$ cat src/rtl/gpio_port.sv
// GPIO port: per-pin direction, output latch, synchronised input, edge
// interrupts with W1C pending bits routed onto two interrupt lines.

module gpio_pin #(
  parameter int SYNC_STAGES = 2
) (
  input  logic       clk,
  input  logic       rst,
  input  logic       pin,
  input  logic [1:0] mode,
  input  logic       clr,
  output logic       sync_in,
  output logic       pend
);
  logic [SYNC_STAGES-1:0] chain;
  logic                   prev;
  logic                   rise, fall, hit;

  assign sync_in = chain[SYNC_STAGES-1];
  assign rise    = sync_in & ~prev;
  assign fall    = ~sync_in & prev;
  assign hit     = (mode[0] & rise) | (mode[1] & fall);

  // A new event outranks a W1C landing in the same cycle.
  always_ff @(posedge clk or posedge rst) begin
    if (rst) begin
      chain <= '0;
      prev  <= 1'b0;
      pend  <= 1'b0;
    end else begin
      chain <= {chain[SYNC_STAGES-2:0], pin};
      prev  <= sync_in;
      pend  <= (pend & ~clr) | hit;
    end
  end
endmodule

module gpio_port #(
  parameter int WIDTH       = 8,
  parameter int SYNC_STAGES = 2
) (
  input  logic             clk,
  input  logic             rst,
  input  logic             rd_en,
  input  logic             wr_en,
  input  logic [3:0]       addr,
  input  logic [31:0]      wr_data,
  input  logic [3:0]       wr_strobe,
  output logic [31:0]      rd_data,
  input  logic [WIDTH-1:0] gpio_in,
  output logic [WIDTH-1:0] gpio_out,
  output logic [WIDTH-1:0] gpio_oe,
  output logic             irq0,
  output logic             irq1
);
  typedef struct packed {
    logic        rd;
    logic        wr;
    logic [1:0]  sel;
    logic [31:0] data;
    logic [31:0] mask;
  } bus_req_t;

  bus_req_t           req;
  logic [WIDTH-1:0]   dir, odata, route, pend, sync_in, clr;
  logic [2*WIDTH-1:0] imode;
  logic [31:0]        rd_mux;
  logic               unused_bus;

  always_comb begin
    req.rd   = rd_en;
    req.wr   = wr_en;
    req.sel  = addr[3:2];
    req.data = wr_data;
    req.mask = {{8{wr_strobe[3]}}, {8{wr_strobe[2]}}, {8{wr_strobe[1]}}, {8{wr_strobe[0]}}};
  end

  assign unused_bus = ^{addr[1:0], req.data, req.mask};

  assign clr = (req.wr && req.sel == 2'd3) ? (req.data[WIDTH-1:0] & req.mask[WIDTH-1:0]) : '0;

  for (genvar i = 0; i < WIDTH; i++) begin : g_pin
    gpio_pin #(.SYNC_STAGES(SYNC_STAGES)) u_pin (
      .clk    (clk),
      .rst    (rst),
      .pin    (gpio_in[i]),
      .mode   (imode[2*i +: 2]),
      .clr    (clr[i]),
      .sync_in(sync_in[i]),
      .pend   (pend[i])
    );
  end

  always_ff @(posedge clk or posedge rst) begin
    if (rst) begin
      dir   <= '0;
      odata <= '0;
      imode <= '0;
      route <= '0;
    end else if (req.wr) begin
      case (req.sel)
        2'd0: dir   <= (dir & ~req.mask[WIDTH-1:0]) | (req.data[WIDTH-1:0] & req.mask[WIDTH-1:0]);
        2'd1: odata <= (odata & ~req.mask[WIDTH-1:0]) | (req.data[WIDTH-1:0] & req.mask[WIDTH-1:0]);
        2'd2: imode <= (imode & ~req.mask[2*WIDTH-1:0]) | (req.data[2*WIDTH-1:0] & req.mask[2*WIDTH-1:0]);
        default: route <= (route & ~req.mask[16 +: WIDTH]) | (req.data[16 +: WIDTH] & req.mask[16 +: WIDTH]);
      endcase
    end
  end

  always_comb begin
    rd_mux = '0;
    case (req.sel)
      2'd0: rd_mux[WIDTH-1:0]   = dir;
      2'd1: rd_mux[WIDTH-1:0]   = (dir & odata) | (~dir & sync_in);
      2'd2: rd_mux[2*WIDTH-1:0] = imode;
      default: begin
        rd_mux[WIDTH-1:0]  = pend;
        rd_mux[16 +: WIDTH] = route;
      end
    endcase
  end

  // Read samples pre-write state, so a same-cycle write is not visible.
  always_ff @(posedge clk or posedge rst) begin
    if (rst)         rd_data <= '0;
    else if (req.rd) rd_data <= rd_mux;
  end

  assign gpio_out = odata;
  assign gpio_oe  = dir;
  assign irq0     = |(pend & ~route);
  assign irq1     = |(pend & route);
endmodule

$ cat config.mk
export PLATFORM = ihp-sg13g2
export DESIGN_NAME = gpio_port
export DESIGN_NICKNAME = d
export VERILOG_FILES = /design/src/rtl/gpio_port.sv
export SDC_FILE = /design/constraint.sdc
export NUM_CORES = 1
export LEC_CHECK = 0
export ABC_AREA = 1
export BUFFER_PORTS_ARGS = -buffer_cell sg13g2_buf_2
export CELL_PAD_IN_SITES_DETAIL_PLACEMENT = 1
export CELL_PAD_IN_SITES_GLOBAL_PLACEMENT = 1
export CORE_MARGIN = 20
export CORE_UTILIZATION = 42
export CTS_CLUSTER_SIZE = 7
export DETAILED_ROUTE_END_ITERATION = 12
export GPL_TIMING_DRIVEN = 1
export PLACE_DENSITY_LB_ADDON = 0.1
export SETUP_SLACK_MARGIN = 0.5
export SYNTH_ARGS = -nofsm -noshare
export SYNTH_HDL_FRONTEND = slang
export SYNTH_SLANG_ARGS = --single-unit
export TNS_END_PERCENT = 30
$ cat constraint.sdc
create_clock -name clk -period 4.11 [get_ports clk]
set_clock_uncertainty 0.15 [all_clocks]
set_input_delay 0.2055 -clock clk [delete_from_list [all_inputs] [get_ports clk]]
set_output_delay 0.2055 -clock clk [all_outputs]
set_load 0.02 [all_outputs]
======== Yosys cells after proc, flatten, opt, wreduce, memory -nomap -nowiden ========
Index checks and enable logic that the tools add are counted.
storage, ports and cells
  bits in registers ....................... 96
  bits of input ports ..................... 52
  output and inout port bits .............. 50
  word-level logic and storage cells ...... 147
cells by class
  eq/ne operators ......................... 3
  muxes and demuxes ....................... 4
  bitwise operators ....................... 102
  reductions and logical operators ........ 9
operators by type and width
  kind                                                                    count
  8-bit bitwise AND                                                       9
  1-bit bitwise AND                                                       40
  16-bit bitwise AND                                                      2
  8-bit inverter                                                          4
  8-bit bitwise OR                                                        4
  1-bit inverter                                                          25
  8-bit 2-to-1 mux                                                        3
  8-bit one-hot mux with 3 select lines                                   1
  16-bit inverter                                                         1
  1-bit bitwise OR                                                        16
  16-bit bitwise OR                                                       1
  8-bit OR reduction                                                      2
  2-bit AND reduction                                                     4
  2-bit equality test (second input constant)                             2
  3-bit OR reduction                                                      1
  2-bit by 1-bit equality test with 1-bit output (second input constant)  1
  2-bit logical NOT                                                       1
  1-bit logical AND                                                       1

======== Longest topological paths before layout ========
Gate-level depths: netlist of run 1.
  word-level depth ........................ 6
  gate-level depth with buffers ........... 7
  mapped depth without buffers ............ 7

======== Cells and area by module ========
A second synthesis of run 1 with hierarchy kept.
unflattened totals
  cell total of the unflattened synthesis .. 469
  area, all modules ....................... 7,781.9 µm²
modules (own cells, without submodules)
  module     times used  cells an instance  area each (µm²)  seq. area each (µm²)
  gpio_port  1           381                5,778.8          3,135.3
  gpio_pin   8           11                 250.4            196.0

======== Worst setup path after synthesis of run 1 ========
OpenSTA, ideal clock, no wires.
  path type ............................... input -> register
  from .................................... input port addr[3]
  to ...................................... register route[0]
  library setup time ...................... 0.122 ns
  arrival ................................. 0.725 ns
  required time ........................... 3.838 ns
  slack ................................... 3.113 ns
  cell stages on the path ................. 4
  buffers on the path ..................... 1
  path through ............................ buf_8 -> nand2_1 -> nor2_2 -> mux2_1
between the ends
  longest elaborated chain between the ends .. 4
  elaborated cells on any way between the ends .. 6
  classes of those cells .................. 2 x eq/ne; 1 x bitwise; 3 x reduce/logical
ends and longest elaborated chain
  element                                      RTL line  text
  start, declared                              46        input logic [3:0] addr,
  2-bit equality test (tied with other cells)  101       case (req.sel)
  3-bit OR reduction (no source line) *        n/a
  1-bit inverter (no source line) *            n/a
  2-bit AND reduction (no source line) *       n/a
  end signal, assigned                         105       default: route <= (route & ~req.mask[16 +: WIDTH]) | (req.data[16 +: WIDTH] & req.mask[16 +: WIDTH]);
  end, declared                                65        logic [WIDTH-1:0] dir, odata, route, pend, sync_in, clr;
Every way passes the cells marked *; elsewhere a longest branch is shown, timed or not.
A chain may end at the register's enable or synchronous reset.

======== Final worst setup path of run 1 ========
  from .................................... input port addr[3]
  to ...................................... register imode[8]
between the ends
  longest elaborated chain between the ends .. 2
ends and longest elaborated chain
  element                               RTL line  text
  2-bit equality test                   101
  2-bit AND reduction (no source line)  n/a
  end signal, assigned                  104       2'd2: imode <= (imode & ~req.mask[2*WIDTH-1:0]) | (req.data[2*WIDTH-1:0] & req.mask[2*WIDTH-1:0]);
  end, declared                         66        logic [2*WIDTH-1:0] imode;
Every way passes these cells.

==> impl_results.md, run 1 <==
- Status: finished with violations
- Violated checks: fanout limit
- Leakage: 495 nW
- Skew-Pair Late Insertion Delay: 340 ps
- DP Wirelength: approximately 12000 um
- Routed WL per cell: 27.5 um
- TritonCTS buffer count: 17
- Vias in the first global route: between 3k and 4k
- Crit. End Element: register
- F_max: about 660 MHz
- Initial antenna violation count: 0
- Share of cells above drive strength 1: 0.184
- Register area share after synthesis: 0.625
- Io pins: between 100 and 150
- First-pass iteration count of the detailed router: 4
- Tcrit/Tclk final: 0.371
- Initial Util: 0.439
- PortBufs: 82
- RSZ-0062 raised after global routing: false
- Net Sw Power: approximately 420 uW
- Worst EP arrival: between 1500 and 2000 ps
- Setup crit start kind: primary input
- Synthesized area per cell: between 15 and 20 um^2
- Area Growth Syn to Fin: 23.9%
- Ant. Diodes: 0
- CTS sink count: 96
- Core footprint: 17100 um^2
- Synth area leader: dfrbpq_1
- Tap cell count: 0
- Final setup violation count: 0
- # fillers: ~1.1k
- Post-route antenna net violation count: 0
- Setup CP Type: primary input to register
- Tot GR Track Use: 0.0734
- Setup TNS: 0 ps
- Row count: 34
- Max H-tree Level: 4
- DRC errors left: 0
- Pins over their fanout limit: 1
- Post-synth cell types: 21
- CTS tree: built
- Min-delay src: g_pin[7].u_pin.chain[0]
- Net count, final: around 640
- Clock Root Buffer: buf_4
- Internal power: between 1.5 and 2 mW
- Synth cell count leaders: dfrbpq_1, nand2_1, o21ai_1
- Seq pwr share: 0.651
- Slew Viols, Final: 0
- Cell with the most instances after synthesis: dfrbpq_1
- Post-synth top flop: dfrbpq_1
- Final Hold Viols: 0
- Synth top area cells: dfrbpq_1, nand2_1, o21ai_1
- Clock slew at reported path FFs: about 30 ps
- Area of the multi-input gates: 2320 um^2
- Yosys warning total: 1
- Worst R2R Start: imode[9]
- Vias per cell: roughly 5.6
- Die area: slightly above 30000 um^2
- Via count: 3322
- Gr ovfl total: 0
- Post-Synthesis Cell Area: 7530 um^2
- Largest net degree at the start of global routing: 17
- Worst vdd ir: roughly 0.0035 V
- Sw Share: 0.190
- Routability Congestion: around 0.54
- Pwr/cell area: approximately 240 nW/um^2
- Reg area: between 4000 and 5000 um^2
- DR iter-0 viols: 127
- CP startpoint: addr[3]
- Worst-path fanout max: 7
- First-pass GRT wire length: around 25000 um
- Comb pwr share: 0.116
- Worst slew pin tran: approximately 230 ps
- Final WL: about 16000 um
- Seq cells post-synth: 96
- Total power: ~2.2 mW
- Clock Path Buffers: 2
- Hold Path Class: register to register
- Setup bufs post-CTS: 0
- Max-cap viol count: 0
- Cells after Synth: 432
- Die width: around 170 um
- Synth top area share: 0.625
- Slew margin rel.: 0.906
- Clk pwr share: 0.233
- Tmin final: approximately 1500 ps
- Final core utilization: 0.544
- Chip height: ~170 um
- Worst EP required: 4180 ps
placed cells by master, fill, tap and decap left out:
cell type,n
nand2_2,4
buf_8,16
o21ai_1,64
nand3_1,35
nor2_1,20
nor2_2,3
nor2b_1,5
buf_1,36
buf_4,1
dlygate4sd3_1,36
nor3_1,2
buf_2,82
dfrbpq_1,96
tielo,8
mux2_1,8
inv_1,44
inv_2,2
or2_1,3
nand2_1,83
a21oi_1,23
nand4_1,2
nand2b_1,15
flip-flops by register name, indices dropped and copies added (netlist names):
| name | flops |
|---|---|
| gpio_out | 8 |
| g_pin.u_pin.chain | 16 |
| g_pin.u_pin.prev | 8 |
| g_pin.u_pin.pend | 8 |
| route | 8 |
| imode | 16 |
| gpio_oe | 8 |
| rd_data | 24 |
power by group through the flow:
| stage | logic, mW | clock network (mW) | registers, mW |
|---|---|---|---|
| floorplan | 0.116 | 0 | 1.47 |
| finish | 0.257 | 0.516 | 1.44 |
| global route | 0.286 | 0.564 | 1.45 |
| CTS | 0.259 | 0.530 | 1.44 |
| detailed placement | 0.233 | 0 | 1.45 |
| global placement | 0.226 | 0 | 1.45 |
cells by family (layout without fill, tap and decap cells):
group           after synthesis  in the layout  share of synthesized area
mux                           8              8                     0.0193
buf+inv                      68            217                     0.0656
simple gates                172            172                      0.185
compound gates               87             87                      0.105
other cells                   1              8                   0.000964
flops                        96             96                      0.625
cell type report:
cell class / count / area share
timing repair buffer: 154 / 0.171
inverter: 46 / 0.0272
clock buffer: 17 / 0.0420
sequential: 96 / 0.504
tie: 8 / 0.00623
multi-input combinational: 267 / 0.249
worst max-delay path, cell delays in order:
cell and delay (ps):
buf_2 100, buf_1 170, nor2b_1 210, nand3_1 210, buf_1 170, nor2_1 90
a21oi_1 50, dlygate4sd3_1 390
what timing repair did:
action,CTS,global route
hold buffers,36,0
hold endpoints to repair,50,0
gates resized for setup,0,0
endpoints found under the setup margin,0,0
path summary, 6_finish.rpt:
check / endpoint / slack, ps / cells after the start
worst max-delay path: imode[8] / 2580 / 8
worst min-delay path: g_pin[7].u_pin.chain[1] / 40 / 0
worst max register to register: imode[9] / 3120 / 3
worst min register to register: g_pin[7].u_pin.chain[1] / 40 / 0
max in group asynchronous: rd_data[15] / 2930 / 5
min in group asynchronous: rd_data[7] / 70 / 2
stage by stage:
stage	worst slack [ps]	hold WS (ps)	area, um^2	instances
finish	2580	44.6	9320	588
global route	2470	50.8	9320	588
CTS	2600	46.0	9320	588
detailed placement	2500	36.0	8340	535
global placement	2530	34.1	8340	535
floorplan	1890	33.6	7580	439
per-layer routing:
metal	GRT usage	part of all wire	routed length (um)	vias to the layer above
Metal5	0	0	0	-
Metal4	0	0.011	184	0
Metal3	0.119	0.45	7320	44
Metal2	0.182	0.54	8680	1501
Metal1	-	-	-	1777
(Power assumes the default switching activity.)
==> run 2: changes to the inputs <==
Settings changed: ABC_AREA 1 to 0.
Clock period 4.11 ns to 1.5 ns, I/O delays scaled along.
==> impl_results.md, run 2 <==
- Status: finished with violations
- Violated checks: fanout limit
- Metal3 routed WL: 6620 um (-9.6%)
- Final Hold Viols: 0 (unchanged)
- Worst Reg-to-Reg Cells: 3 (unchanged)
- CTS tree: built
- Clock Root Buffer: buf_4
- Pins over their fanout limit: 1 (unchanged)
- Io pins: 102 (unchanged)
- Hold path depth: 5 (+5)
- Via count: 2687 (-19%)
- Clock Path Buffers: 2 (unchanged)
- Cell with the most instances after synthesis: dfrbpq_1
- Tot GR Track Use: 0.0672 (-0.00620)
- Vias per cell: 5.69 (+0.76%)
- Net count, final: 526 (-18%)
- Tmin final: around 1200 ps
- Synthesized area per cell: 24.0 um^2 (+38%)
- Setup CP Type: register to output pin
- Die width: 172 um (-1.3%)
- Setup TNS: 0 ps (unchanged)
- Placed Cells: 408 (-24%)
- First-pass iteration count of the detailed router: 4 (unchanged)
- Synth area leader: dfrbpq_1
- Synth cell count leaders: dfrbpq_1, mux2_1, inv_1
- Slew Viols, Final: 0 (unchanged)
- DR iter-0 viols: 97 (-24%)
- DRC errors left: 0 (unchanged)
- First-pass GRT wire length: 21500 um (-14%)
- Post-Synthesis Cell Area: 7280 um^2 (-3.2%)
- Crit. End Element: output pin
- Metal4 WL: 67 um (-64%)
- Largest net degree at the start of global routing: 17 (unchanged)
- F_max: roughly 850 MHz
- Crit-path cells: inv_1 > a22oi_1 > nand4_1 > buf_2
- Die area: 29500 um^2 (-2.5%)
- Yosys warning total: 1 (unchanged)
- Worst vdd ir: 0.0100 V (+180%)
- Delay-heaviest family, CP: flip-flops
- # fillers: 1007 (-12%)
- Initial antenna violation count: 0 (unchanged)
- Synth top area cells: dfrbpq_1, mux2_1, mux4_1
- Worst-path fanout max: 4 (-3)
- Pwr/cell area: 688 nW/um^2 (+190%)
- Min-delay src: wr_strobe[0]
- Slowest-stage cell, CP: dfrbpq_2
- DP Wirelength: 10800 um (-13%)
- Fin cells: 472 (-20%)
- Commonest cells after routing, fill and taps aside: buf_2, dfrbpq_1, mux2_1
- Reg with most FFs: rd_data
- Leakage: 513 nW (+3.5%)
- Worst EP required: 1270 ps (-2910 ps)
- Buffers & Inverters on Critical Path: 2 (-2)
- Regs by FF count: rd_data (24), g_pin.u_pin.chain (16), imode (16)
- Chip height: 172 um (-1.3%)
- Share of cells above drive strength 1: 0.261 (+0.0769)
- Area of the multi-input gates: 2170 um^2 (-6.6%)
- TritonCTS buffer count: 17 (unchanged)
- Metal2 WL: 7450 um (-14%)
- Initial Util: 0.431 (-0.00798)
- Vias in the first global route: 3056 (-15%)
- Max reg flops: 24 (unchanged)
- Commonest non-fill, non-tap cell in the layout: buf_2
- RSZ-0062 raised after global routing: true
- Clock slew at reported path FFs: 40 ps (about the same)
- Setup crit start kind: register
- Final setup violation count: 0 (unchanged)
- Crit path depth: 4 (-4)
- Ant. Diodes: 0 (unchanged)
- Tap cell count: 0 (unchanged)
- Max H-tree Level: 4 (unchanged)
- Register area share after synthesis: 0.646 (+0.0209)
- Area Growth Syn to Fin: 27.3%
- Synth top area share: 0.646 (+0.0209)
- Seq cells post-synth: 96 (unchanged)
- Worst slew pin tran: 278 ps (+43.2 ps)
- CTS sink count: 96 (unchanged)
- Max-cap viol count: 0 (unchanged)
- Worst R2R Start: gpio_oe[1]
- R2R Setup Slk: 520 ps (-2600 ps)
- Row count: 34 (unchanged)
- Routability Congestion: 0.515 (-4.6%)
- Crit path largest cell delay: 200 ps (-190 ps)
- Worst EP arrival: 950 ps (-640 ps)
- Core footprint: 16900 um^2 (-1.4%)
- Tcrit/Tclk final: 0.784
- Cells after Synth: 303 (-30%)
- Skew-Pair Late Insertion Delay: 340 ps (about the same)
- Routed WL per cell: 29.9 um (+8.7%)
- Slew margin rel.: 0.889 (-0.0172)
- Reg area: 4720 um^2 (+0.46%)
- Hold Path Class: primary input to register
- PortBufs: 82 (unchanged)
- Gr ovfl total: 0 (unchanged)
- Post-synth top flop: dfrbpq_1
- Post-synth cell types: 22 (+4.8%)
- Final WL: 14100 um (-13%)
- CP startpoint: route[6]
- Post-route antenna net violation count: 0 (unchanged)
## run 2: changes by cell type in the layout (fill, tap and decap cells not counted), moves of 14 or more
cell / delta
nand2b_1: -14
nand2_1: -82
nand3b_1: +16
mux2_1: +48
a21oi_1: -23
nor2_1: -20
o21ai_1: -40
## run 2: layer usage
metal / part of all wire / vias to the layer above / GRT usage
Metal1: - / 1471 / -
Metal2: 0.53 / 1208 / 0.161
Metal3: 0.47 / 8 / 0.113
Metal4: 0.0047 / 0 / 0
Metal5: 0 / - / 0
## run 2: area by class of cell
| cell class | instances | share of cell area |
|---|---|---|
| flip-flops and latches | 96 | 0.509 |
| inverters | 35 | 0.0215 |
| tie cells | 8 | 0.00626 |
| repair buffers | 166 | 0.186 |
| clock buffers | 17 | 0.0423 |
| multi-input cells | 150 | 0.234 |
## run 2: cells by family (layout without fill, tap and decap cells)
kind of cell,count (synthesis),in the layout,synth area share
DFF,96,96,0.646
other,1,8,0.000996
muxes,63,63,0.176
and+or+nand+nor,53,53,0.0765
buffers and inverters,56,218,0.0555
AOI/OAI and AO/OA,34,34,0.0453
## run 2: where the power goes
group          internal [mW]  switching (mW)
clock network          0.804           0.594
logic                  0.478           0.380
registers               3.92           0.202
## run 2: worst reg2reg max path: stages (launching register included)
cell	delay, ps
dfrbpq_1	220
mux2_1	180
mux4_1	200
mux2_1	120
## run 2: stage by stage
stage	hold slack [ps]	cell area [um^2]	utilization	total power, mW	setup WS [ps]
2_1_floorplan	-42.8	7340	-	4.58	518
3_3_place_gp	15.9	8150	0.482	4.91	259
3_5_place_dp	16.4	8150	0.482	4.93	254
4_1_cts	2.31	9250	0.547	6.43	301
5_1_grt	12.9	9270	0.549	6.62	209
6_report	3.47	9270	0.549	6.38	324
## run 2: what timing repair did
action	in CTS	in global routing
resized for setup	14	3
endpoints found under the setup margin	2	51
hold buffers	40	0
cloned	0	0
setup buffers	5	2
pin swaps	4	2
endpoints found under the hold margin	86	0
## run 2: path summary, 6_finish.rpt
check                                           to
min in group asynchronous               gpio_oe[5]
max                                           irq0
min reg2reg                g_pin[6].u_pin.chain[1]
min                            g_pin[5].u_pin.pend
max reg2reg                             rd_data[1]
max in group asynchronous               gpio_oe[7]
